--- config.mk ---
export PLATFORM = asap7
export DESIGN_NAME = serial_add_ctrl
export DESIGN_NICKNAME = d
export VERILOG_FILES = /design/src/rtl/serial_add_pkg.sv /design/src/rtl/fa.sv /design/src/rtl/serial_add_ctrl.sv
export SDC_FILE = /design/constraint.sdc
export NUM_CORES = 1
export LEC_CHECK = 0
export BUFFER_PORTS_ARGS = -buffer_cell BUFx2_ASAP7_75t_R
export CAP_MARGIN = 10
export CORE_UTILIZATION = 51
export CORNER = BC
export DETAILED_ROUTE_END_ITERATION = 8
export HOLD_SLACK_MARGIN = 5.0
export PLACE_DENSITY = 0.77
export SLEW_MARGIN = 20
export SYNTH_ARGS = -nofsm -noshare
export SYNTH_HDL_FRONTEND = slang
export SYNTH_HIERARCHICAL = 1
export SYNTH_MINIMUM_KEEP_SIZE = 0
export SYNTH_SLANG_ARGS = --single-unit
--- constraint.sdc ---
# times in ps, capacitances in fF
create_clock -name clk -period 170 [get_ports clk]
set_input_delay 17 -clock clk [delete_from_list [all_inputs] [get_ports clk]]
set_output_delay 17 -clock clk [all_outputs]
set_load 1 [all_outputs]
--- src/rtl/serial_add_pkg.sv ---
// Shared definitions for the bit-serial adder controller: FSM state encoding
// and the default operand width.
package serial_add_pkg;

    localparam int SA_WIDTH_DEF = 8;

    typedef enum logic [1:0] {
        IDLE = 2'd0,
        RUN  = 2'd1,
        DONE = 2'd2
    } sa_state_t;

endpackage

--- src/rtl/fa.sv ---
// Single-bit combinational full-adder cell, the only arithmetic element used by
// the serial adder datapath.
module fa (
    input  logic a,
    input  logic b,
    input  logic cin,
    output logic sum,
    output logic cout
);

    assign sum  = a ^ b ^ cin;
    assign cout = (a & b) | (cin & (a ^ b));

endmodule

--- src/rtl/serial_add_ctrl.sv ---
// Bit-serial adder: one full-adder cell per clock, LSB first, WIDTH+1 cycles from
// accepted start to done. Optional subtract mode enabled by SERIAL_ADD_SUB_EN.
module serial_add_ctrl
    import serial_add_pkg::*;
#(
    parameter int WIDTH = SA_WIDTH_DEF
) (
    input  logic             clk,
    input  logic             rst,
    input  logic             start,
    input  logic [WIDTH-1:0] a,
    input  logic [WIDTH-1:0] b,
    input  logic             cin,
`ifdef SERIAL_ADD_SUB_EN
    input  logic             sub,
`endif
    output logic             busy,
    output logic             done,
    output logic [WIDTH-1:0] sum,
    output logic             cout
);

    localparam int              CW   = $clog2(WIDTH + 1);
    localparam logic [CW-1:0]   LAST = CW'(WIDTH - 1);

    sa_state_t        state;
    logic [WIDTH-1:0] opa;
    logic [WIDTH-1:0] opb;
    logic [WIDTH-1:0] res;
    logic [WIDTH-1:0] res_next;
    logic [WIDTH-1:0] b_load;
    logic             c_load;
    logic             carry;
    logic [CW-1:0]    cnt;
    logic             bit_s;
    logic             bit_c;

    fa u_fa (
        .a    (opa[0]),
        .b    (opb[0]),
        .cin  (carry),
        .sum  (bit_s),
        .cout (bit_c)
    );

`ifdef SERIAL_ADD_SUB_EN
    // Two's-complement subtract: invert B and force the initial carry to 1.
    assign b_load = sub ? ~b : b;
    assign c_load = sub ? 1'b1 : cin;
`else
    assign b_load = b;
    assign c_load = cin;
`endif

    // Result bits enter from the MSB end so the LSB-first stream lands aligned.
    generate
        if (WIDTH == 1) begin : g_res_w1
            assign res_next = bit_s;
        end else begin : g_res_wn
            assign res_next = {bit_s, res[WIDTH-1:1]};
        end
    endgenerate

    // NOTE: every register here is state, so all use non-blocking assignment;
    // blocking would let later statements see same-edge updates and break the
    // shift chain.
    always_ff @(posedge clk) begin
        if (rst) begin
            state <= IDLE;
            busy  <= 1'b0;
            done  <= 1'b0;
            sum   <= '0;
            cout  <= 1'b0;
            cnt   <= '0;
            carry <= 1'b0;
            opa   <= '0;
            opb   <= '0;
            res   <= '0;
        end else begin
            case (state)
                IDLE: begin
                    done <= 1'b0;
                    if (start) begin
                        opa   <= a;
                        opb   <= b_load;
                        carry <= c_load;
                        cnt   <= '0;
                        busy  <= 1'b1;
                        state <= RUN;
                    end
                end
                RUN: begin
                    opa   <= opa >> 1;
                    opb   <= opb >> 1;
                    carry <= bit_c;
                    res   <= res_next;
                    cnt   <= cnt + CW'(1);
                    // Visible result only changes here, so no partial sums leak out.
                    if (cnt == LAST) begin
                        sum   <= res_next;
                        cout  <= bit_c;
                        done  <= 1'b1;
                        state <= DONE;
                    end
                end
                DONE: begin
                    done  <= 1'b0;
                    busy  <= 1'b0;
                    state <= IDLE;
                end
                default: begin
                    done  <= 1'b0;
                    busy  <= 1'b0;
                    state <= IDLE;
                end
            endcase
        end
    end

endmodule
==> reports/results.txt, run 1 <==
Of all nets on the critical path, the largest fanout is 14. For this design the ratio of total power to cell area is 21,070 nW/um2. Counting instances, the worst hold path has a depth of 3. The start-to-end type of the worst setup path is reg2reg. After global routing the overflow that remains totals 0. Synthesis produced a netlist with a net count of 219.

The final setup skew was 3.218 ps. The internal power of the cells totals 510.6 uW. The switching share of power was 0.2673; the sequential fraction of the synthesis area was 0.4307. Destination of the worst hold path: opa[7]. In this run, the number of DRC markers left after iteration 0 of detailed routing was 29. The area fraction in and, or, nand and nor cells after synthesis came out at 0.1371. After clock tree synthesis, the clock-pin slew on the worst setup and hold paths is 27 ps.

Share of layout cells above drive strength 1: 0.4781. Using the TritonRoute via totals, the vias-per-cell ratio works out to 6.066. The clock net in this run drives a total of 41 sinks. The number of antenna diodes in the final layout is 0. Counting instances in the post-synthesis netlist gives the leading cell types as 41 x DFFHQNx1, 26 x INVx1, 22 x NAND2x1. After synthesis, the largest family of logic cells by area is compound AO/OA/AOI/OAI gates. Setup slack at placement: 1.988 ps. The most critical setup path has its startpoint at cnt[0]. The core region is 53.54 um2. Fraction of the mapped netlist area in compound gates: 0.3114. The tree is rooted in a BUFx2. The worst setup path is launched from a register.

The run finished with clean final reports. Setup slack closes at 4.948 ps. The number of cells on the worst reg-to-reg path is 5.

Count of standard-cell rows: 27. Setup repair after global routing left no endpoint under its margin. The transition at the pin with the smallest max-transition slack is 51.71 ps, and the final number of setup-violating endpoints is 0. For the final routed DRC violation total, the log shows 0. The logs give 0.569 for the part of the power in registers and 0.5003 for the placer congestion estimate. The logs give 4 for the detailed-routing iteration count for the pre-antenna-repair pass and 201 ps for the data required time at the worst endpoint. The synthesized area came out at 27.76 um2. The tools report the number of global-route vias before repair as 1,862. Yosys attributes the largest share of cell area to DFFHQNx1 43%, AOI221x1 11%, OA21x2 7.7%, OA211x2 7.6%, NAND2x1 6.9%. Averaged over all synthesized cells, the footprint is 0.1402 um2.

The largest area contributor in the synthesized netlist was DFFHQNx1. The die is 9.377 um tall. Once detailed placement completed, the half-perimeter wirelength came to 326.6 um. The portion of synthesized cell area occupied by the leading cell type is 0.4307. For this run, the leading register cell type out of synthesis is DFFHQNx1. In this run, synthesis produced a sequential element count of 41.

The floorplan step set the die width to 9.377 um. The largest net degree at the start of global routing came out at 23. Worst min-delay path startpoint: rst.

Static timing analysis puts the maximum clock frequency at 6059 MHz. The time the final worst path needs with I/O delays and setup is 165.1 ps. For flop-to-flop paths, the worst setup slack is 5 ps. Counting the buffers created by CTS gives 5. The post-synthesis async set-or-reset flop share works out to 0. The element type at the critical path end was a register. In this run the critical register-to-register path is launched from cnt[0]. The tool flagged a number of max-cap violations equal to 0. The count of mapped cells out of synthesis is 198, and the arrival time at the worst endpoint is 196 ps.

For this design the total switching power over the nets is 186.2 uW. Final-layout setup total negative slack: 0 ps. The Yosys step of the flow raised 33 warnings. The tools report the total leakage power as 19.24 nW.

The clock reaches the later pin of the worst-skew pair after 39 ps. Routed via count: 1,850. The first global-routing pass estimated 778 um of wire.

Compared with the post-synthesis result, the final layout area differs by 19.12%. The H-tree was split into 2 levels. Dividing the detail-routed wire length by the instance count gives 1.462 um. The area enclosed by the die boundary was 87.93 um2. The synthesized netlist contains 26 unique library cells. The max-slew headroom at the worst pin came out at 0.8384. In the post-synthesis netlist, the cell with the most instances is DFFHQNx1. Class of the tightest hold or removal check: in2reg.

The worst-case IR drop observed on VDD is 5.031 mV. In this run the remaining antenna-violating nets after routing total 0. The share of total power in combinational logic came out at 0.181. Final max-slew violation count: 0.

The initial core utilization was 0.5185. The combined global-route utilization of all metal layers is 0.06813. Share of synthesized cell area in full adder, half adder and majority cells: 0.007353. The tools report the net count of the finished layout as 272.

TritonCTS built the clock tree. The relative contribution of the clock network to total power is 0.249, and the quantity of I/O buffers inserted on ports is 30. The post-route fraction of the period consumed by the critical path was 0.9709.

The share of the synthesized netlist area taken by xor and xnor gates is 0. The clock tree buffer depth came out at 2. The run gives 0 as the number of hold-slack violations in the final timing report. In this run the count of I/O pins placed on the die edge is 31. The final layout contains routed wiring with a total length of 446 um. The worst flop-to-flop path endpoint is sum[2].
metrics by stage:
step | std cells | area (um2) | hold WS (ps) | total power, mW | util
floorplan | 198 | 27.76 | 25.02 | 0.5102 | -
global placement | 280 | 31.17 | 38.75 | 0.5267 | 0.5822
detailed placement | 280 | 31.17 | 38.81 | 0.5281 | 0.5822
CTS | 305 | 33.04 | 6.073 | 0.6976 | 0.6171
global route | 305 | 33.07 | 5.124 | 0.7158 | 0.6176
finish | 305 | 33.07 | 6.749 | 0.6968 | 0.6176
power by group through the flow:
| stage | sequential, mW | clock (mW) | combinational [mW] |
|---|---|---|---|
| after floorplan | 0.409 | 0 | 0.101 |
| after global placement | 0.410 | 0 | 0.117 |
| after detailed placement | 0.410 | 0 | 0.118 |
| after CTS | 0.396 | 0.174 | 0.127 |
| after global routing | 0.398 | 0.185 | 0.133 |
| final | 0.397 | 0.174 | 0.126 |
cells by family after synthesis:
family	count (synthesis)
AOI/OAI and AO/OA	67
buffers and inverters	46
adders and majority gates	1
DFF	41
and+or+nand+nor	43
sequential cells by signal (all words and copies together), names as in the netlist:
signal  cells
done        1
cout        1
opa         8
sum         8
res         7
cnt         4
busy        1
opb         8
state       2
carry       1
layer usage:
metal | up-vias | wire [um] | GRT usage
M7 | - | 0 | 0
M6 | 0 | 0 | 0
M5 | 0 | 15 | 0.02207
M4 | 19 | 31 | 0.03002
M3 | 58 | 231 | 0.1482
M2 | 991 | 167 | 0.1294
M1 | 782 | - | -
layout make-up:
cell class                 count  area (um2)
inverter                      30       1.414
multi-input combinational    111       12.66
timing repair buffer          62       4.899
clock buffer                   7      0.5540
sequential                    41       11.97
tap                           54       1.575
fill                         276       20.47
layout by cell type, fill, tap and decap left out:
master and instances:
DFFHQNx2 1, NAND2x1 22, AOI21x1 1, AO21x1 8, BUFx6f 3, OR4x1 1
FAx1 1, INVx1 26, DFFHQNx1 40, OA21x2 21, BUFx2 54, INVx3 3
AND3x1 2, INVx2 1, AND2x2 4, AO32x1 2, OR3x1 6, OAI21x1 1
OR4x2 1, AOI221x1 15, NOR2x1 5, BUFx4f 1, BUFx3 11, OR2x2 2
AOI211x1 1, OA211x2 18
timing repair:
action                                  4_1_cts  5_1_grt
hold buffers                                 18        0
hold endpoints to repair                     17        0
endpoints found under the setup margin        0        7
setup buffers                                 0        0
gates resized for setup                       0        2
worst max path at each step:
stage / slack (ps) / to
2_1_floorplan: 0.4 / sum[3]
3_3_place_gp: 6 / sum[7]
3_5_place_dp: 2 / sum[7]
4_1_cts: 5 / opa[3]
5_1_grt: 1 / sum[0]
6_report: 5 / sum[2]
critical path: stages, from the launching register on:
cell	delay, ps
DFFHQNx1	42
OR3x1	25
OR4x1	36
BUFx6f	22
NAND2x1	9
OA211x2	20
Note: power is estimated with default switching activity, not from simulation.
==> run 2, diff against run 1 <==
- MAX_ROUTING_LAYER: unset -> M5
==> run 2 against run 1 <==
  * Non-clock buffer count grew 2
  * Sequential power about the same
  * Power rose by 5.6%
  * Global-route usage grew 1.9 points
  * First-iteration DRC count grew 31%
  * Clock-buffer cell count shrank 1
  * Sequential share of layout area fell by 0.39 points
  * Sequential cell count is the same
  * Cell count is 0.98% higher
  * Die area unchanged
  * Hold slack worse by 1.3 ps
  * Core utilization grew 0.60 points
==> reports/results.txt, run 2 (synthesis results as in run 1) <==
The tools report the destination of the worst hold path as opa[7]. The detail route stage leaves a number of antenna-violating nets equal to 0. The arrival time at the worst endpoint was 198 ps; the final max-slew violation count was 0. The number of global-route vias before repair is 1,860, and the cell area power density is 22,040 nW/um2.

In the routed design, unresolved DRC markers number 0. The clock tree synthesis step divided the H-tree into 2 levels. Across all layers, the routed design uses 1,878 vias. Static timing analysis puts the maximum clock frequency at 6071 MHz.

The repair_antennas step left the layout with diodes totalling 0. Routed wire length: 442 um. In the final layout, the registers with the most flip-flops are opa: 8 flops, opb: 8 flops, sum: 8 flops. Entering global routing, the biggest net connects 23 pins.

The tools report the max-slew headroom at the worst pin as 0.8287. The number of instances on the worst hold path is 3, and the clock sink total is 41. The logs give 274 for the net count of the finished layout and 280 for the post-placement cell count. The internal reg-to-reg setup slack is 5 ps, and the die width is 9.377 um. The clock insertion delay at the later pin of the skew report is 40 ps, and the count of cells along the worst register-to-register path is 5. The transition at the pin with the smallest max-transition slack was 54.82 ps; the placed wire-length estimate was 312.2 um.

The first global-routing pass estimated 768 um of wire. By startpoint and endpoint, the worst setup path is classified as reg2reg. In this run the critical register-to-register path is captured at sum[2]. The post-route fraction of the period consumed by the critical path is 0.9689. For the DRC marker count from the first detailed-route iteration, the log shows 38. The max-cap check violation count was 0. The tools report the worst min-delay path startpoint as rst.

After detailed routing, the average wire length per cell comes to 1.435 um. Global routing finished with a remaining overflow of 0. In this run the static leakage power is 19.51 nW. The area enclosed by the die boundary was 87.93 um2. In the layout the commonest cells are 54 x BUFx2, 41 x DFFHQNx1, 26 x INVx1. For the number of top-level design ports, the log shows 31. The count of standard-cell rows was 27; the post-cts sizing count was 0. The combined global-route utilization of all metal layers was 0.08681. The time the final worst path needs with I/O delays and setup came out at 164.7 ps. Between clock sinks in the finished design, the worst skew comes to 3.664 ps. The detailed-route vias per instance came out at 6.097. TritonCTS built the clock tree. Clock root buffer: BUFx2. The share of layout cells above drive strength 1 is 0.4803.

Before antenna repair, the detailed router went through 2 iterations. Data required time at the worst endpoint: 203 ps. For the standard cell core area, the log shows 53.54 um2. The congestion estimate from routability-driven global placement came to 0.5366. The final number of setup-violating endpoints was 0; the maximum fanout along the worst path was 14. The worst setup path is captured at a register. CTS clock-pin slew for the worst setup and hold paths: 28 ps.

The run finished with clean final reports. The count of cells in the finished layout, fillers not included, comes to 308. Setup repair after global routing left no endpoint under its margin. The tools report the worst slack on hold paths as 5.449 ps. The reg-to-reg startpoint was cnt[0]. The area growth from synthesis to layout is 20.27%. Buffers placed on the I/O ports in this run total 30. The logs give 0.5185 for the initial core utilization and 2 for the clock tree buffer depth. The vertical die dimension is 9.377 um.

Class of the tightest hold or removal check: in2reg. IR analysis of the VDD net gives a maximum drop of 5.857 mV. For the CTS buffer count, the log shows 5. Type of element launching the critical path: a register.

The logs give 0 ps for the final-layout setup total negative slack and 0 for the number of hold-slack violations in the final timing report. The final-layout fill cell count was 296. Leaving out fill and tap cells, the most frequent cell in the layout is BUFx2.
## run 2: cell type report
type | count | area, um2 | share of cell area
Sequential cell | 41 | 11.96 | 0.3581
Clock buffer | 6 | 0.5978 | 0.01790
Multi-Input combinational cell | 111 | 12.66 | 0.3790
Inverter | 30 | 1.400 | 0.04192
Timing Repair Buffer | 64 | 5.059 | 0.1515
Tap cell | 54 | 1.575 | 0.04716
Clock inverter | 2 | 0.1458 | 0.004367
## run 2: worst max-delay path: stages (launching register included)
cell      delay [ps]
DFFHQNx1          42
OR3x1             25
OR4x1             36
BUFx6f            22
NAND2x1            9
OA211x2           20
## run 2: repair_timing
| item | 4_1_cts | 5_1_grt |
|---|---|---|
| setup buffers | 0 | 1 |
| endpoints found under the setup margin | 0 | 3 |
| hold endpoints to repair | 17 | 0 |
| hold buffers | 19 | 0 |
## run 2: power by group
group          leakage, nW  switching [mW]  internal, mW
sequential            6.65          0.0108         0.385
clock                0.544           0.125        0.0865
combinational         12.3          0.0632        0.0648
total                 19.5           0.199         0.537
## run 2: per-layer routing
metal | global-route usage | wire length [um] | part of all wire | vias up
M1 | - | - | - | 787
M2 | 0.1358 | 178 | 0.40 | 1005
M3 | 0.1399 | 219 | 0.50 | 67
M4 | 0.02861 | 30 | 0.068 | 19
M5 | 0.01864 | 13 | 0.029 | 0
M6 | - | 0 | 0 | 0
M7 | - | 0 | 0 | -
## run 2: stage by stage
step                cell area (um2)  utilization  setup WS [ps]  total power, mW
floorplan                     27.76            -         0.4191           0.5102
global placement              31.17       0.5822          6.090           0.5267
detailed placement            31.17       0.5822          3.584           0.5277
CTS                           33.30       0.6220          4.264           0.7371
global route                  33.39       0.6236          1.659           0.7559
finish                        33.39       0.6236          5.289           0.7358
## run 2: worst max path at each step
| stage | slack, ps | endpoint | startpoint |
|---|---|---|---|
| finish | 5 | sum[2] | cnt[0] |
| detailed placement | 4 | cout | state[0] |
| global placement | 6 | sum[7] | state[0] |
| CTS | 4 | cnt[2] | state[0] |
| floorplan | 0.4 | sum[3] | cnt[0] |
| global route | 2 | sum[2] | cnt[0] |
